### config.mk
export PLATFORM = ihp-sg13g2
export DESIGN_NAME = float_accum_flat
export DESIGN_NICKNAME = d
export VERILOG_FILES = /design/src/rtl/float_pkg.sv /design/src/rtl/float_accum_if.sv /design/src/rtl/float_add.sv /design/src/rtl/float_accum.sv /design/src/flat_wrapper.sv
export SDC_FILE = /design/constraint.sdc
export NUM_CORES = 1
export LEC_CHECK = 0
export BUFFER_PORTS_ARGS = -buffer_cell sg13g2_buf_2
export CAP_MARGIN = 10
export CORE_MARGIN = 20
export CORE_UTILIZATION = 35
export CTS_BUF_LIST = sg13g2_buf_8 sg13g2_buf_16
export CTS_CLUSTER_SIZE = 5
export DETAILED_ROUTE_END_ITERATION = 8
export MAX_ROUTING_LAYER = Metal4
export PLACE_DENSITY = 0.59
export SKIP_CTS_REPAIR_TIMING = 1
export SYNTH_ARGS = -nofsm -noshare
export SYNTH_HDL_FRONTEND = slang
export SYNTH_HIERARCHICAL = 1
export SYNTH_SLANG_ARGS = --single-unit
### constraint.sdc
create_clock -name clk -period 2.5 [get_ports clk]
set_clock_uncertainty 0.1 [all_clocks]
set_input_delay 0.25 -clock clk [delete_from_list [all_inputs] [get_ports clk]]
set_output_delay 0.25 -clock clk [all_outputs]
set_load 0.01 [all_outputs]
### src/rtl/float_pkg.sv
// Shared field layout, special values and accumulator state encoding for the
// 8-bit unsigned float format (value = M * 2^E).
package float_pkg;

   localparam int EXP_MSB = 7;
   localparam int EXP_LSB = 5;
   localparam int MAN_MSB = 4;
   localparam int MAN_LSB = 0;
   localparam int EXP_W   = EXP_MSB - EXP_LSB + 1;
   localparam int MAN_W   = MAN_MSB - MAN_LSB + 1;

   localparam logic [7:0] FLOAT_MAX  = 8'hFF;
   localparam logic [7:0] FLOAT_ZERO = 8'h00;

   typedef enum logic [1:0] {
      ST_ACCEPT = 2'd0,
      ST_ADD    = 2'd1,
      ST_DONE   = 2'd2
   } state_t;

endpackage

### src/rtl/float_accum_if.sv
// Operand stream in, frame result out; the producer/consumer side uses
// master, the accumulator uses slave.
interface float_accum_if #(
   parameter int CNT_W = 5
);
   logic             in_valid;
   logic             in_ready;
   logic [7:0]       in_data;
   logic             in_last;
   logic             out_valid;
   logic             out_ready;
   logic [7:0]       out_sum;
   logic [CNT_W-1:0] out_count;
   logic             out_sat;
   logic             out_trunc;

   modport master (
      output in_valid, in_data, in_last, out_ready,
      input  in_ready, out_valid, out_sum, out_count, out_sat, out_trunc
   );

   modport slave (
      input  in_valid, in_data, in_last, out_ready,
      output in_ready, out_valid, out_sum, out_count, out_sat, out_trunc
   );
endinterface

### src/rtl/float_add.sv
// Combinational float adder: align to the larger exponent (smaller mantissa
// truncated), add, renormalise on carry, saturate to FLOAT_MAX on overflow.
module float_add
   import float_pkg::*;
(
   input  logic [7:0] aIn,
   input  logic [7:0] bIn,
   output logic [7:0] result
);

   logic [EXP_W-1:0] exp_a;
   logic [EXP_W-1:0] exp_b;
   logic [MAN_W-1:0] man_a;
   logic [MAN_W-1:0] man_b;
   logic [EXP_W-1:0] big_exp;
   logic [MAN_W-1:0] big_man;
   logic [MAN_W-1:0] small_man;
   logic [MAN_W:0]   man_sum;

   always_comb begin
      exp_a = aIn[EXP_MSB:EXP_LSB];
      exp_b = bIn[EXP_MSB:EXP_LSB];
      man_a = aIn[MAN_MSB:MAN_LSB];
      man_b = bIn[MAN_MSB:MAN_LSB];

      if (exp_a >= exp_b) begin
         big_exp   = exp_a;
         big_man   = man_a;
         small_man = man_b >> (exp_a - exp_b);
      end else begin
         big_exp   = exp_b;
         big_man   = man_b;
         small_man = man_a >> (exp_b - exp_a);
      end

      man_sum = {1'b0, big_man} + {1'b0, small_man};
      result  = {big_exp, man_sum[MAN_W-1:0]};

      // Two 5-bit mantissas carry at most one bit, so one right shift suffices.
      if (man_sum[MAN_W]) begin
         if (big_exp == {EXP_W{1'b1}}) begin
            result = FLOAT_MAX;
         end else begin
            result = {big_exp + {{(EXP_W-1){1'b0}}, 1'b1}, man_sum[MAN_W:1]};
         end
      end
   end

endmodule

### src/rtl/float_accum.sv
// Frame accumulator: sums a framed operand stream with one float_add and
// presents sum, term count and saturation/truncation flags per frame.
module float_accum
   import float_pkg::*;
#(
   parameter int MAX_TERMS = 16,
   parameter int CNT_W     = 5
) (
   input  logic clk,
   input  logic reset_n,
   float_accum_if.slave bus
);

   localparam logic [CNT_W-1:0] MAX_CNT = CNT_W'(MAX_TERMS);
   localparam logic [CNT_W-1:0] CNT_ONE = CNT_W'(1);

   state_t           state_reg, state_next;
   logic [7:0]       op_reg, op_next;
   logic             last_reg, last_next;
   logic [7:0]       acc_reg, acc_next;
   logic [CNT_W-1:0] cnt_reg, cnt_next;
   logic             sat_reg, sat_next;
   logic             trunc_reg, trunc_next;

   logic [7:0]       sum;
   logic             in_ready;
   logic             out_valid;

   float_add u_add (
      .aIn    (acc_reg),
      .bIn    (op_reg),
      .result (sum)
   );

   always_ff @(posedge clk or negedge reset_n) begin
      if (!reset_n) begin
         state_reg <= ST_ACCEPT;
         op_reg    <= FLOAT_ZERO;
         last_reg  <= 1'b0;
         acc_reg   <= FLOAT_ZERO;
         cnt_reg   <= '0;
         sat_reg   <= 1'b0;
         trunc_reg <= 1'b0;
      end else begin
         state_reg <= state_next;
         op_reg    <= op_next;
         last_reg  <= last_next;
         acc_reg   <= acc_next;
         cnt_reg   <= cnt_next;
         sat_reg   <= sat_next;
         trunc_reg <= trunc_next;
      end
   end

   always_comb begin
      state_next = state_reg;
      op_next    = op_reg;
      last_next  = last_reg;
      acc_next   = acc_reg;
      cnt_next   = cnt_reg;
      sat_next   = sat_reg;
      trunc_next = trunc_reg;
      in_ready   = 1'b0;
      out_valid  = 1'b0;

      case (state_reg)
         ST_ACCEPT: begin
            in_ready = 1'b1;
            if (bus.in_valid) begin
               op_next    = bus.in_data;
               last_next  = bus.in_last;
               state_next = ST_ADD;
            end
         end
         ST_ADD: begin
            acc_next = sum;
            cnt_next = cnt_reg + CNT_ONE;
            sat_next = sat_reg | (sum == FLOAT_MAX);
            if (last_reg) begin
               state_next = ST_DONE;
            end else if (cnt_reg + CNT_ONE == MAX_CNT) begin
               trunc_next = 1'b1;
               state_next = ST_DONE;
            end else begin
               state_next = ST_ACCEPT;
            end
         end
         ST_DONE: begin
            out_valid = 1'b1;
            if (bus.out_ready) begin
               acc_next   = FLOAT_ZERO;
               cnt_next   = '0;
               sat_next   = 1'b0;
               trunc_next = 1'b0;
               state_next = ST_ACCEPT;
            end
         end
         default: begin
            state_next = ST_ACCEPT;
         end
      endcase
   end

   // Handshake outputs decode state only; result fields come straight from registers.
   assign bus.in_ready  = in_ready;
   assign bus.out_valid = out_valid;
   assign bus.out_sum   = acc_reg;
   assign bus.out_count = cnt_reg;
   assign bus.out_sat   = sat_reg;
   assign bus.out_trunc = trunc_reg;

endmodule
### src/flat_wrapper.sv
// flat-port wrapper written by rule: the top's interface ports become plain ports
module float_accum_flat import float_pkg::*;
#(
   parameter int MAX_TERMS = 16,
   parameter int CNT_W     = 5
)
  (clk, reset_n, bus_in_valid, bus_in_data, bus_in_last, bus_out_ready, bus_in_ready, bus_out_valid, bus_out_sum, bus_out_count, bus_out_sat, bus_out_trunc);
  float_accum_if #(.CNT_W(CNT_W)) bus_i ();
  input  logic clk;
  input  logic reset_n;
  input wire logic [$bits(bus_i.in_valid)-1:0] bus_in_valid;
  input wire logic [$bits(bus_i.in_data)-1:0] bus_in_data;
  input wire logic [$bits(bus_i.in_last)-1:0] bus_in_last;
  input wire logic [$bits(bus_i.out_ready)-1:0] bus_out_ready;
  output wire logic [$bits(bus_i.in_ready)-1:0] bus_in_ready;
  output wire logic [$bits(bus_i.out_valid)-1:0] bus_out_valid;
  output wire logic [$bits(bus_i.out_sum)-1:0] bus_out_sum;
  output wire logic [$bits(bus_i.out_count)-1:0] bus_out_count;
  output wire logic [$bits(bus_i.out_sat)-1:0] bus_out_sat;
  output wire logic [$bits(bus_i.out_trunc)-1:0] bus_out_trunc;
  assign bus_i.in_valid = bus_in_valid;
  assign bus_i.in_data = bus_in_data;
  assign bus_i.in_last = bus_in_last;
  assign bus_i.out_ready = bus_out_ready;
  assign bus_in_ready = bus_i.in_ready;
  assign bus_out_valid = bus_i.out_valid;
  assign bus_out_sum = bus_i.out_sum;
  assign bus_out_count = bus_i.out_count;
  assign bus_out_sat = bus_i.out_sat;
  assign bus_out_trunc = bus_i.out_trunc;
  float_accum #(.MAX_TERMS(MAX_TERMS), .CNT_W(CNT_W)) u_core (.clk(clk), .reset_n(reset_n), .bus(bus_i));
endmodule
==> After elaboration in Yosys (flattened, before gate mapping) <==
Cells that the tools add are included.
{ "word_totals": {"inputBits": 13, "latchBits": 0, "word_cells": 52, "memories": 0, "reg_bits": 26, "mem_bits_rw": 0, "romBits": 0, "output_inout_bits": 17} }
{ "classes": {"mul": 0, "n_lt_le_gt_ge": 1, "n_reduce_logical": 6, "n_eq_ne": 9, "n_div": 0, "n_shift": 2, "n_mux": 21, "addsub": 5, "bitwise_logic": 1} }
{ "op_table": {"columns": ["op", "count"], "rows": [
  ["8-bit two-way mux", 3],
  ["8-bit one-hot mux with 2 select lines", 1],
  ["5-bit two-way mux", 3],
  ["5-bit one-hot mux with 2 select lines", 1],
  ["5-bit by 3-bit >> shifter with 5-bit output", 2],
  ["8-bit == test (second input constant)", 1],
  ["2-bit two-way mux", 4],
  ["5-bit by 5-bit adder with 6-bit output", 1],
  ["2-bit != test (second input constant)", 3],
  ["2-bit one-hot mux with 3 select lines", 1],
  ["2-bit AND reduction", 3],
  ["3-bit subtractor", 2],
  ["5-bit by 1-bit adder with 5-bit output (second input constant)", 1],
  ["5-bit == test (second input constant)", 1],
  ["1-bit two-way mux", 5],
  ["1-bit one-hot mux with 2 select lines", 2],
  ["4-bit AND reduction", 1],
  ["3-bit by 1-bit adder with 3-bit output (second input constant)", 1],
  ["3-bit == test (second input constant)", 1],
  ["3-bit >= comparator", 1],
  ["3-bit two-way mux", 1],
  ["2-bit by 1-bit == test with 1-bit output (second input constant)", 1],
  ["2-bit == test (second input constant)", 1],
  ["2-bit logical NOT", 1],
  ["other kinds (3)", 3]
]} }

==> Longest topological paths before layout <==
Gate-level depths: netlist of the first run.
{ "depth": {"ltp_word": 9, "mapped_depth": 16, "mapped_depth_nobuf": 13} }

==> By module <==
The synthesis of the first run kept the hierarchy.
{ "modules_own_cells": {"columns": ["module", "instances", "area_per_inst_um2", "seq_area_each_um2", "cells_per_inst"], "rows": [
  ["float_accum", 1, 2032.1, 1273.7, 102],
  ["float_add", 1, 1904.7, 0.0, 179]
]} }

==> Worst setup path before layout of the first run <==
No wires, ideal clock.
{ "synth_timing": {"path_type": "flip-flop to flip-flop", "from": "register u_core.acc_reg[6], in the netlist u_core/bus.out_sum[6]", "to": "register u_core.sat_reg, in the netlist u_core/bus.out_sat", "synth_period_minus_slack_ps": 2535, "setup_slack_ps": -35, "path_buffers": 3, "path_stages_with_launch": 16, "setup_time_ps": 117, "arrival_time_ps": 2318, "required_ps": 2283, "cell_sequence": "dfrbpq_1 -> buf_8 -> xor2_1 -> buf_1 -> xnor2_1 -> mux4_1 -> a221oi_1 -> or3_1 -> nand4_1 -> a221oi_1 -> buf_4 -> o21ai_1 -> a221oi_1 -> nand3_1 -> nor3_1 -> a21o_1"} }
{ "synth_via": {"elab_chain_cells": 9, "elab_cells_between_ends": 16, "classes_between": "4 x add/sub; 1 x order compare; 2 x eq/ne; 2 x shift; 6 x mux; 1 x bitwise"} }
{ "synth_lines": {"columns": ["element", "line_no", "text"], "rows": [
  ["start: declaration", "float_accum.sv:20", "logic [7:0] acc_reg, acc_next;"],
  ["start signal: assignment", "float_accum.sv:48", "acc_reg <= acc_next;"],
  ["3-bit subtractor, on equally long branches", "float_add.sv:33, float_add.sv:29", null],
  ["5-bit by 3-bit >> shifter with 5-bit output, on equally long branches", "float_add.sv:33, float_add.sv:29", null],
  ["5-bit two-way mux", "float_add.sv:26", "if (exp_a >= exp_b) begin"],
  ["5-bit by 5-bit adder with 6-bit output", "float_add.sv:36", "man_sum = {1'b0, big_man} + {1'b0, small_man};"],
  ["8-bit two-way mux", "float_add.sv:41", "if (big_exp == {EXP_W{1'b1}}) begin"],
  ["8-bit two-way mux (*)", "float_add.sv:40", "if (man_sum[MAN_W]) begin"],
  ["named net u_core.sum[1]", "float_accum.sv:25", "logic [7:0] sum;"],
  ["8-bit == test (*)", "float_accum.sv:78", "sat_next = sat_reg | (sum == FLOAT_MAX);"],
  ["1-bit OR (*)", "float_accum.sv:78", null],
  ["1-bit one-hot mux with 2 select lines (*)", "float_accum.sv:66", "case (state_reg)"],
  ["end signal: assignment", "float_accum.sv:50", "sat_reg <= sat_next;"],
  ["end: declaration", "float_accum.sv:22", "logic sat_reg, sat_next;"]
]} }
Mark *: on every way through the listed nets, which the timed path passes. The rest lies on a longest branch.
A chain may end at the register's enable or synchronous reset.

==> Worst setup path after layout of the first run <==
Ends and elaborated chain as after synthesis.

==> metrics.cfg, run 1 <==
[run_status]
status=finished, violations left
failed_checks=negative setup slack

[clock_tree]
cts_sinks=26
path_clk_slew_ps=30
numCtsBuffers=5
cts_htree_levels=2
cts_tree=built
clk_path_buf_depth=2
clk_latency_ps=150
cts_root_buffer=buf_8

[worst_setup_path]
cpMaxStageDelayCell=dfrbpq_2
end_kind=flip-flop
cp-start-kind=flip-flop
crit_arrival_ps=2440
path_common_cell=a221oi_1
path_cells=xor2_1 > buf_1 > xnor2_1 > mux4_1 > a221oi_1 > or3_1 > nand4_1 > a221oi_1 > buf_2 > buf_1 > nor4_1 > a221oi_1 > nand3_1 > nor3_2 > a21o_1
max_stage_delay_ps=240
critPathKind=reg -> reg
rrSetupSlack_ps=-10
path_max_fanout=6
cp_data_required_time_ps=2430

[sta]
slew_headroom_pct=90.6
setup_ws_ps=-12.5
hold_ws_ps=193
worst_pin_slew_ps=235
grt_setup_unrepaired=yes
hold_viol=0
max_freq_mhz=398
post-route-period-util_pct=100
fin_setup_tns_ps=-12.5
drv_fanout=0
slew_viol_final=0
fin_crit_ps=2510
setup_viol=1

[floorplanning]
die_h_um=146
initial_core_util_pct=36.5
ioPinCount=30
fp-row-count=27
die_area_sq_mm=0.0213
well_tap_count=0
die_w_um=146
core_sq_mm=0.0108

[logic_synthesis]
synth_compound_area_share_pct=18.2
syn_area_per_cell_sq_um=14.0
synth_cells=281
synth_xor_area_share_pct=3.69
ys_types=36
synth_warnings=5
synthMuxAreaShare_pct=11.2
ys_ff_latch=26
yosysSeqAreaShare_pct=32.4
synth_comb_area_leader=simple AND/OR/NAND/NOR gates
synth_area_sq_mm=0.00394
synth-simple-area-share_pct=27.0
synth_ff_type=dfrbpq_1
synth_nets=294

[place]
portBuffers=29
gp_congestion=0.619
dp_hpwl_um=6830

[drt]
ant_nets=0
wl_metal4_um=257
viasPerCell=6.37
top_layer_used=Metal4
drt-initial-drc-count=152
wl_um=8660
post_drt_wl_per_cell_um=24.4
firstDrtPassIters=4
metal2_length_um=4700
dr_wl_metal3_um=3700
via_count=2262
drc_errors=0

[layout]
drive_above_1_share_pct=15.2
fin_nets=368
layout_common_cells=buf_1 (48), buf_2 (33), nand2_1 (28)
syn_to_final_growth_pct=16.3
diodes=0
layout_commonest_cell=buf_1
n_fill_cell=702

[global_route]
antenna_found_initial=0
grt_pass1_wl_um=13500
first_global_vias=2194
grtUsageTotal_pct=7.54
grt_max_degree=9
grt_overflow=0

[hold_path]
hold_class=in -> reg

[run]
drv_cap=0

critical path: cells and delay by family (launching register included):
family	cells	cell delay, ps
xor gates and xnor gates	2	340
buffers and inverters	3	370
DFF	1	240
AOI/OAI and AO/OA	4	580
muxes	1	160
and+or+nand+nor	5	600
area by class of cell:
| class | count | area, sq um | share of cell area (%) |
|---|---|---|---|
| Clock buffer | 5 | 118 | 2.58 |
| Inverter | 22 | 132 | 2.89 |
| Sequential cell | 26 | 1280 | 28.0 |
| Multi-Input combinational cell | 219 | 2390 | 52.2 |
| Clock inverter | 2 | 10.9 | 0.238 |
| Timing Repair Buffer | 81 | 648 | 14.1 |
per-layer routing:
metal | vias to the layer above | global-route usage (%)
Metal5 | - | -
Metal4 | 0 | 0
Metal3 | 45 | 8.45
Metal2 | 1048 | 13.9
Metal1 | 1169 | -
worst paths after layout:
kind	from	to	depth (start not counted)
worst max-delay path	u_core/bus.out_sum[6]$_DFFE_PN0P_	u_core/bus.out_sat$_DFFE_PN0P_	15
worst min-delay path	bus_in_data[6]	u_core/op_reg[6]$_DFFE_PN0P_	2
worst max register to register	u_core/bus.out_sum[6]$_DFFE_PN0P_	u_core/bus.out_sat$_DFFE_PN0P_	15
worst min register to register	u_core/bus.out_count[4]$_DFFE_PN0P_	u_core/bus.out_count[4]$_DFFE_PN0P_	2
max in group asynchronous	reset_n	u_core/op_reg[2]$_DFFE_PN0P_	2
min in group asynchronous	reset_n	u_core/op_reg[7]$_DFFE_PN0P_	1
cells by family after synthesis:
logic type | count (synthesis)
multiplexers | 23
XOR/XNOR | 10
AO/OA/AOI/OAI | 69
AND/OR/NAND/NOR | 117
buffers and inverters | 36
flip-flops | 26
through the flow:
step | std cells | worst slack, ps | utilization (%) | instance area, sq um
6_report | 355 | -12.5 | 42.5 | 4580
5_1_grt | 355 | -186 | 42.5 | 4580
4_1_cts | 342 | 12.8 | 41.3 | 4450
3_5_place_dp | 335 | 16.6 | 40.1 | 4320
3_3_place_gp | 335 | -0.891 | 40.1 | 4320
2_1_floorplan | 281 | 2.74 | - | 3940
cells in the mapped netlist, types with 4 or more instances:
cell	number	share of area, %
a22oi_1	13	3.6
a221oi_1	8	2.9
inv_1	21	2.9
nand2b_1	5	1.2
buf_2	4	0.92
and3_1	6	1.9
and2_1	5	1.2
nand2_1	29	5.3
buf_1	5	0.92
nand3_1	15	3.5
mux2_1	20	9.2
nor2b_1	6	1.4
nand4_1	6	1.7
dfrbpq_1	26	32
nor2_1	16	2.9
o21ai_1	23	5.3
nor3_1	13	3.0
a21o_1	7	2.3
xnor2_1	9	3.3
a21oi_1	18	4.1
Power of run 1 is not shown: default switching activity piles up to over one toggle a cycle in this logic, so the estimate is an artifact.
==> run 2, diff against run 1 <==
--- a/config.mk
+++ b/config.mk
@@ -14,6 +14,7 @@
 export DETAILED_ROUTE_END_ITERATION = 8
 export MAX_ROUTING_LAYER = Metal4
 export PLACE_DENSITY = 0.59
+export SETUP_SLACK_MARGIN = 0.2
 export SKIP_CTS_REPAIR_TIMING = 1
 export SYNTH_ARGS = -nofsm -noshare
 export SYNTH_HDL_FRONTEND = slang
==> run 2 against run 1 <==
The flow now finishes without violations. Global-route usage about the same. Core utilization up 1.6 points. Clock-buffer cell count unchanged. Register-to-register slack better by 70 ps. Design area up 3.7%. Wire length down 1.3%. Sequential cell count unchanged. Hold slack better by 2.1 ps. Die area unchanged. Sequential share of layout area down 0.99 points. Cell count up 3.1%. Critical endpoint unchanged.
==> metrics.cfg, run 2 (same netlist as run 1, synthesis figures left out) <==
[worst_setup_path]
crit_start=u_core/op_reg[5]$_DFFE_PN0P_
cpMaxStageDelayCell=a221oi_1
critical_path_depth=17
r2r_start=u_core/op_reg[5]$_DFFE_PN0P_
r2r-end=u_core/bus.out_sat$_DFFE_PN0P_
path_max_fanout=5
critPathKind=reg -> reg
endpoint=u_core/bus.out_sat$_DFFE_PN0P_
cp_data_required_time_ps=2430
cp-start-kind=flip-flop
rrSetupSlack_ps=60
rr_worst_depth=17
crit_arrival_ps=2370
path_cells=nor2b_2 > o21ai_1 > buf_2 > a221oi_1 > or2_1 > buf_2 > a21oi_2 > or3_1 > nand4_1 > buf_2 > buf_1 > a21o_1 > nand4_1 > a221oi_1 > nand4_1 > nor3_2 > a21o_1
crit_buf_inv=4
max_stage_delay_ps=240
crit_family=simple AND/OR/NAND/NOR gates
end_kind=flip-flop

[sta]
setup_viol=0
hold_viol=0
worst_pin_slew_ps=296
fin_setup_tns_ps=0
slew_viol_final=0
slew_headroom_pct=88.2
max_freq_mhz=409
grt_setup_unrepaired=yes
drv_fanout=0
post-route-period-util_pct=97.7
fin_crit_ps=2440

[clock_tree]
cts_root_buffer=buf_8
cts_tree=built
cts_sinks=26
numCtsBuffers=5
clk_latency_ps=140
clk_path_buf_depth=2
path_clk_slew_ps=30
cts_htree_levels=2

[layout]
syn_to_final_growth_pct=20.6
n_fill_cell=673
seq_area_sq_mm=0.00128
multi_input_area_sq_mm=0.00242
layout_commonest_cell=buf_1
diodes=0
layout_common_cells=buf_1 (46), buf_2 (44), nand2_1 (25)
drive_above_1_share_pct=21.3
fin_nets=379

[drt]
wl_um=8540
drt-initial-drc-count=163
viasPerCell=6.34
firstDrtPassIters=4
drc_errors=0
via_count=2321
ant_nets=0
post_drt_wl_per_cell_um=23.3

[place]
dp_hpwl_um=6770
portBuffers=29
gp_congestion=0.621

[global_route]
grt_max_degree=9
grt_pass1_wl_um=13500
antenna_found_initial=0
grt.metal4_usage_pct=0
first_global_vias=2228
grt_most_used_layer=Metal2
grt_overflow=0
grtUsageTotal_pct=7.52
metal2_usage_pct=13.4
metal3_usage_pct=8.79

[hold_path]
hold_class=in -> reg

[floorplanning]
ioPinCount=30
die_area_sq_mm=0.0213
die_w_um=146
well_tap_count=0
die_h_um=146
initial_core_util_pct=36.5
fp-row-count=27
core_sq_mm=0.0108

[run_status]
status=completed

[run]
drv_cap=0

==> run 2: stage by stage <==
step                      instances  hold WS (ps)  instance area (sq um)  setup WS, ps  utilization, %
after floorplan                 281           171                   3940          8.42               -
after global placement          341           176                   4370          63.3            40.6
after detailed placement        341           198                   4370          1.07            40.6
after CTS                       348           189                   4500         -16.6            41.8
after global routing            366           188                   4750          -200            44.0
final                           366           195                   4750          56.3            44.0
==> run 2: worst min-delay path: stages <==
cell     delay (ps)
buf_2            60
nand2_1          60
inv_1            40
==> run 2: per-layer routing <==
layer | up-vias | wire [um]
Metal3 | 58 | 3840
Metal4 | 0 | 241
Metal1 | 1193 | -
Metal5 | - | 0
Metal2 | 1070 | 4460
==> run 2: layout make-up <==
cell class / count / share of cell area [%]
multi-input cells: 219 / 50.9
flip-flops and latches: 26 / 27.0
repair buffers: 92 / 16.4
inverters: 22 / 2.94
clock buffers: 5 / 2.48
clock inverters: 2 / 0.229
==> run 2: worst min-delay path by stage <==
stage	slack [ps]	end	start	cells after the start
finish	200	u_core/state_reg[0]$_DFFE_PN0P_	bus_in_valid	3
global route	190	u_core/op_reg[7]$_DFFE_PN0P_	bus_in_data[7]	2
CTS	190	u_core/op_reg[6]$_DFFE_PN0P_	bus_in_data[6]	2
detailed placement	200	u_core/bus.out_trunc$_DFFE_PN0P_	u_core/bus.out_trunc$_DFFE_PN0P_	2
global placement	180	u_core/bus.out_trunc$_DFFE_PN0P_	u_core/bus.out_trunc$_DFFE_PN0P_	2
floorplan	170	u_core/bus.out_trunc$_DFFE_PN0P_	u_core/last_reg$_DFFE_PN0P_	1
Power of run 2 is left out for the same reason.
==> run 3, diff against run 2 <==
--- a/config.mk
+++ b/config.mk
@@ -5,6 +5,7 @@
 export SDC_FILE = /design/constraint.sdc
 export NUM_CORES = 1
 export LEC_CHECK = 0
+export ABC_AREA = 1
 export BUFFER_PORTS_ARGS = -buffer_cell sg13g2_buf_2
 export CAP_MARGIN = 10
 export CORE_MARGIN = 20
@@ -13,7 +14,7 @@
 export CTS_CLUSTER_SIZE = 5
 export DETAILED_ROUTE_END_ITERATION = 8
 export MAX_ROUTING_LAYER = Metal4
-export PLACE_DENSITY = 0.59
+export PLACE_DENSITY = 0.6
 export SETUP_SLACK_MARGIN = 0.2
 export SKIP_CTS_REPAIR_TIMING = 1
 export SYNTH_ARGS = -nofsm -noshare
==> run 3 against run 2 <==
Clock-buffer cell count stayed put. Cell count is 8.5% lower. Global-route usage is 0.92 points lower. Critical endpoint unchanged. Synthesized cell count is 1.8% lower. Core utilization is 0.31 points lower. Design area is 13% lower.
==> metrics.cfg, run 3 <==
[logic_synthesis]
ys_ff_latch=26
ys_types=26
yosysTopAreaCellShare_pct=36.5
synth_common_cells=nand2_1 (71), inv_1 (36), dfrbpq_1 (26)
synth_top_cell_by_area=dfrbpq_1
synth_most_common_cell=nand2_1
synth_warnings=5
synth_area_sq_mm=0.00349
synth_ff_type=dfrbpq_1
syn_area_per_cell_sq_um=12.6
synth_cells=276
yosysSeqAreaShare_pct=36.5
netlist_top_cells_area=dfrbpq_1 (37%), nand2_1 (15%), inv_1 (5.6%)
synth_nets=289

[worst_setup_path]
path_max_fanout=7
crit_arrival_ps=2180
end_kind=flip-flop
critPathKind=reg -> reg
cp-start-kind=flip-flop
cp_data_required_time_ps=2430

[clock_tree]
cts_tree=built
cts_sinks=26
cts_root_buffer=buf_8
numCtsBuffers=5
clk_path_buf_depth=2
clk_latency_ps=150
path_clk_slew_ps=30
cts_htree_levels=2

[run]
drv_cap=0

[hold_path]
hold_class=in -> reg

[global_route]
antenna_found_initial=0
grt_max_degree=9
grt_pass1_wl_um=10400
grt_overflow=0
grtUsageTotal_pct=6.60
first_global_vias=1775

[drt]
ant_nets=0
metal2_length_um=3640
via_count=1841
post_drt_wl_per_cell_um=20.5
drt-initial-drc-count=91
wl_um=6880
wl_metal4_um=175
viasPerCell=5.50
drc_errors=0
firstDrtPassIters=4
dr_wl_metal3_um=3060

[sta]
slew_viol_final=0
slew_headroom_pct=90.6
worst_pin_slew_ps=237
grt_setup_unrepaired=yes
drv_fanout=0
fin_crit_ps=2250
hold_viol=0
max_freq_mhz=445
post-route-period-util_pct=89.9
fin_setup_tns_ps=0
setup_viol=0

[layout]
fin_nets=348
syn_to_final_growth_pct=17.8
n_fill_cell=612
layout_commonest_cell=nand2_1
drive_above_1_share_pct=25.1
diodes=0
layout_common_cells=nand2_1 (66), inv_1 (34), buf_2 (33)

[floorplanning]
die_area_sq_mm=0.0195
initial_core_util_pct=37.1
fp-row-count=25
well_tap_count=0
die_h_um=140
die_w_um=140
core_sq_mm=0.00939
ioPinCount=30

[place]
dp_hpwl_um=5240
portBuffers=29
gp_congestion=0.632

[run_status]
status=completed

[run 3: changes by cell type after synthesis, sizes merged, moves of 8 or more]
cell    delta
a221oi     -8
a22oi     -12
nor3      -11
mux2      -13
buf        -9
nand2     +53
nor2       +9
inv       +18
[run 3: final cells by class]
class / instances / area (sq um) / share of cell area, %
timing repair buffer: 57 / 523 / 12.7
clock buffer: 5 / 118 / 2.87
inverter: 40 / 232 / 5.66
multi-input combinational: 205 / 1940 / 47.2
clock inverter: 2 / 10.9 / 0.265
sequential: 26 / 1280 / 31.3
[run 3: critical path, cell delays in order (launching register included)]
cell	delay, ps
dfrbpq_2	210
inv_2	40
nand2_2	60
a21oi_2	110
nor2_2	60
nor2_2	160
buf_2	140
buf_8	70
nand2_2	40
nor2b_2	90
a21oi_2	90
nand2_2	70
nand3_1	60
nand3_1	130
nand2_2	60
nand2_2	50
nand2_2	60
buf_8	90
nand2_1	50
o21ai_1	70
nand4_1	150
nand3b_1	130
nand2_1	40
[run 3: layer usage]
layer,GRT usage [%],part of all wire (%)
Metal5,-,0
Metal4,0,2.5
Metal3,7.84,45
Metal2,11.6,53
[run 3: worst paths after layout]
kind	to	from	slack, ps	cells after the start
setup / recovery	u_core/bus.out_sat$_DFFE_PN0P_	u_core/bus.out_sum[6]$_DFFE_PN0P_	250	22
min in group asynchronous	u_core/bus.out_count[2]$_DFFE_PN0P_	reset_n	200	1
hold reg to reg	u_core/bus.out_sat$_DFFE_PN0P_	u_core/bus.out_sat$_DFFE_PN0P_	200	2
max in group asynchronous	u_core/op_reg[2]$_DFFE_PN0P_	reset_n	1540	3
setup reg to reg	u_core/bus.out_sat$_DFFE_PN0P_	u_core/bus.out_sum[6]$_DFFE_PN0P_	250	22
hold / removal	u_core/op_reg[1]$_DFFE_PN0P_	bus_in_data[1]	190	2
[run 3: through the flow]
step	setup WS (ps)	cells	utilization (%)	hold WS [ps]	instance area, sq um
after floorplan	482	276	-	198	3490
after detailed placement	96.6	310	39.8	188	3740
after global placement	139	310	39.8	187	3740
after global routing	71.3	335	43.7	183	4110
final	253	335	43.7	194	4110
after CTS	47.0	317	41.2	188	3870
[run 3: kinds of logic (layout without fill, tap and decap cells)]
kind of cell / after synthesis / in the layout / share of synthesized area [%]
mux: 9 / 9 / 4.69
compound gates: 34 / 34 / 9.47
buf+inv: 45 / 104 / 8.75
flops: 26 / 26 / 36.5
xor+xnor: 12 / 12 / 5.00
simple gates: 150 / 150 / 35.6
Power of run 3 is left out for the same reason.
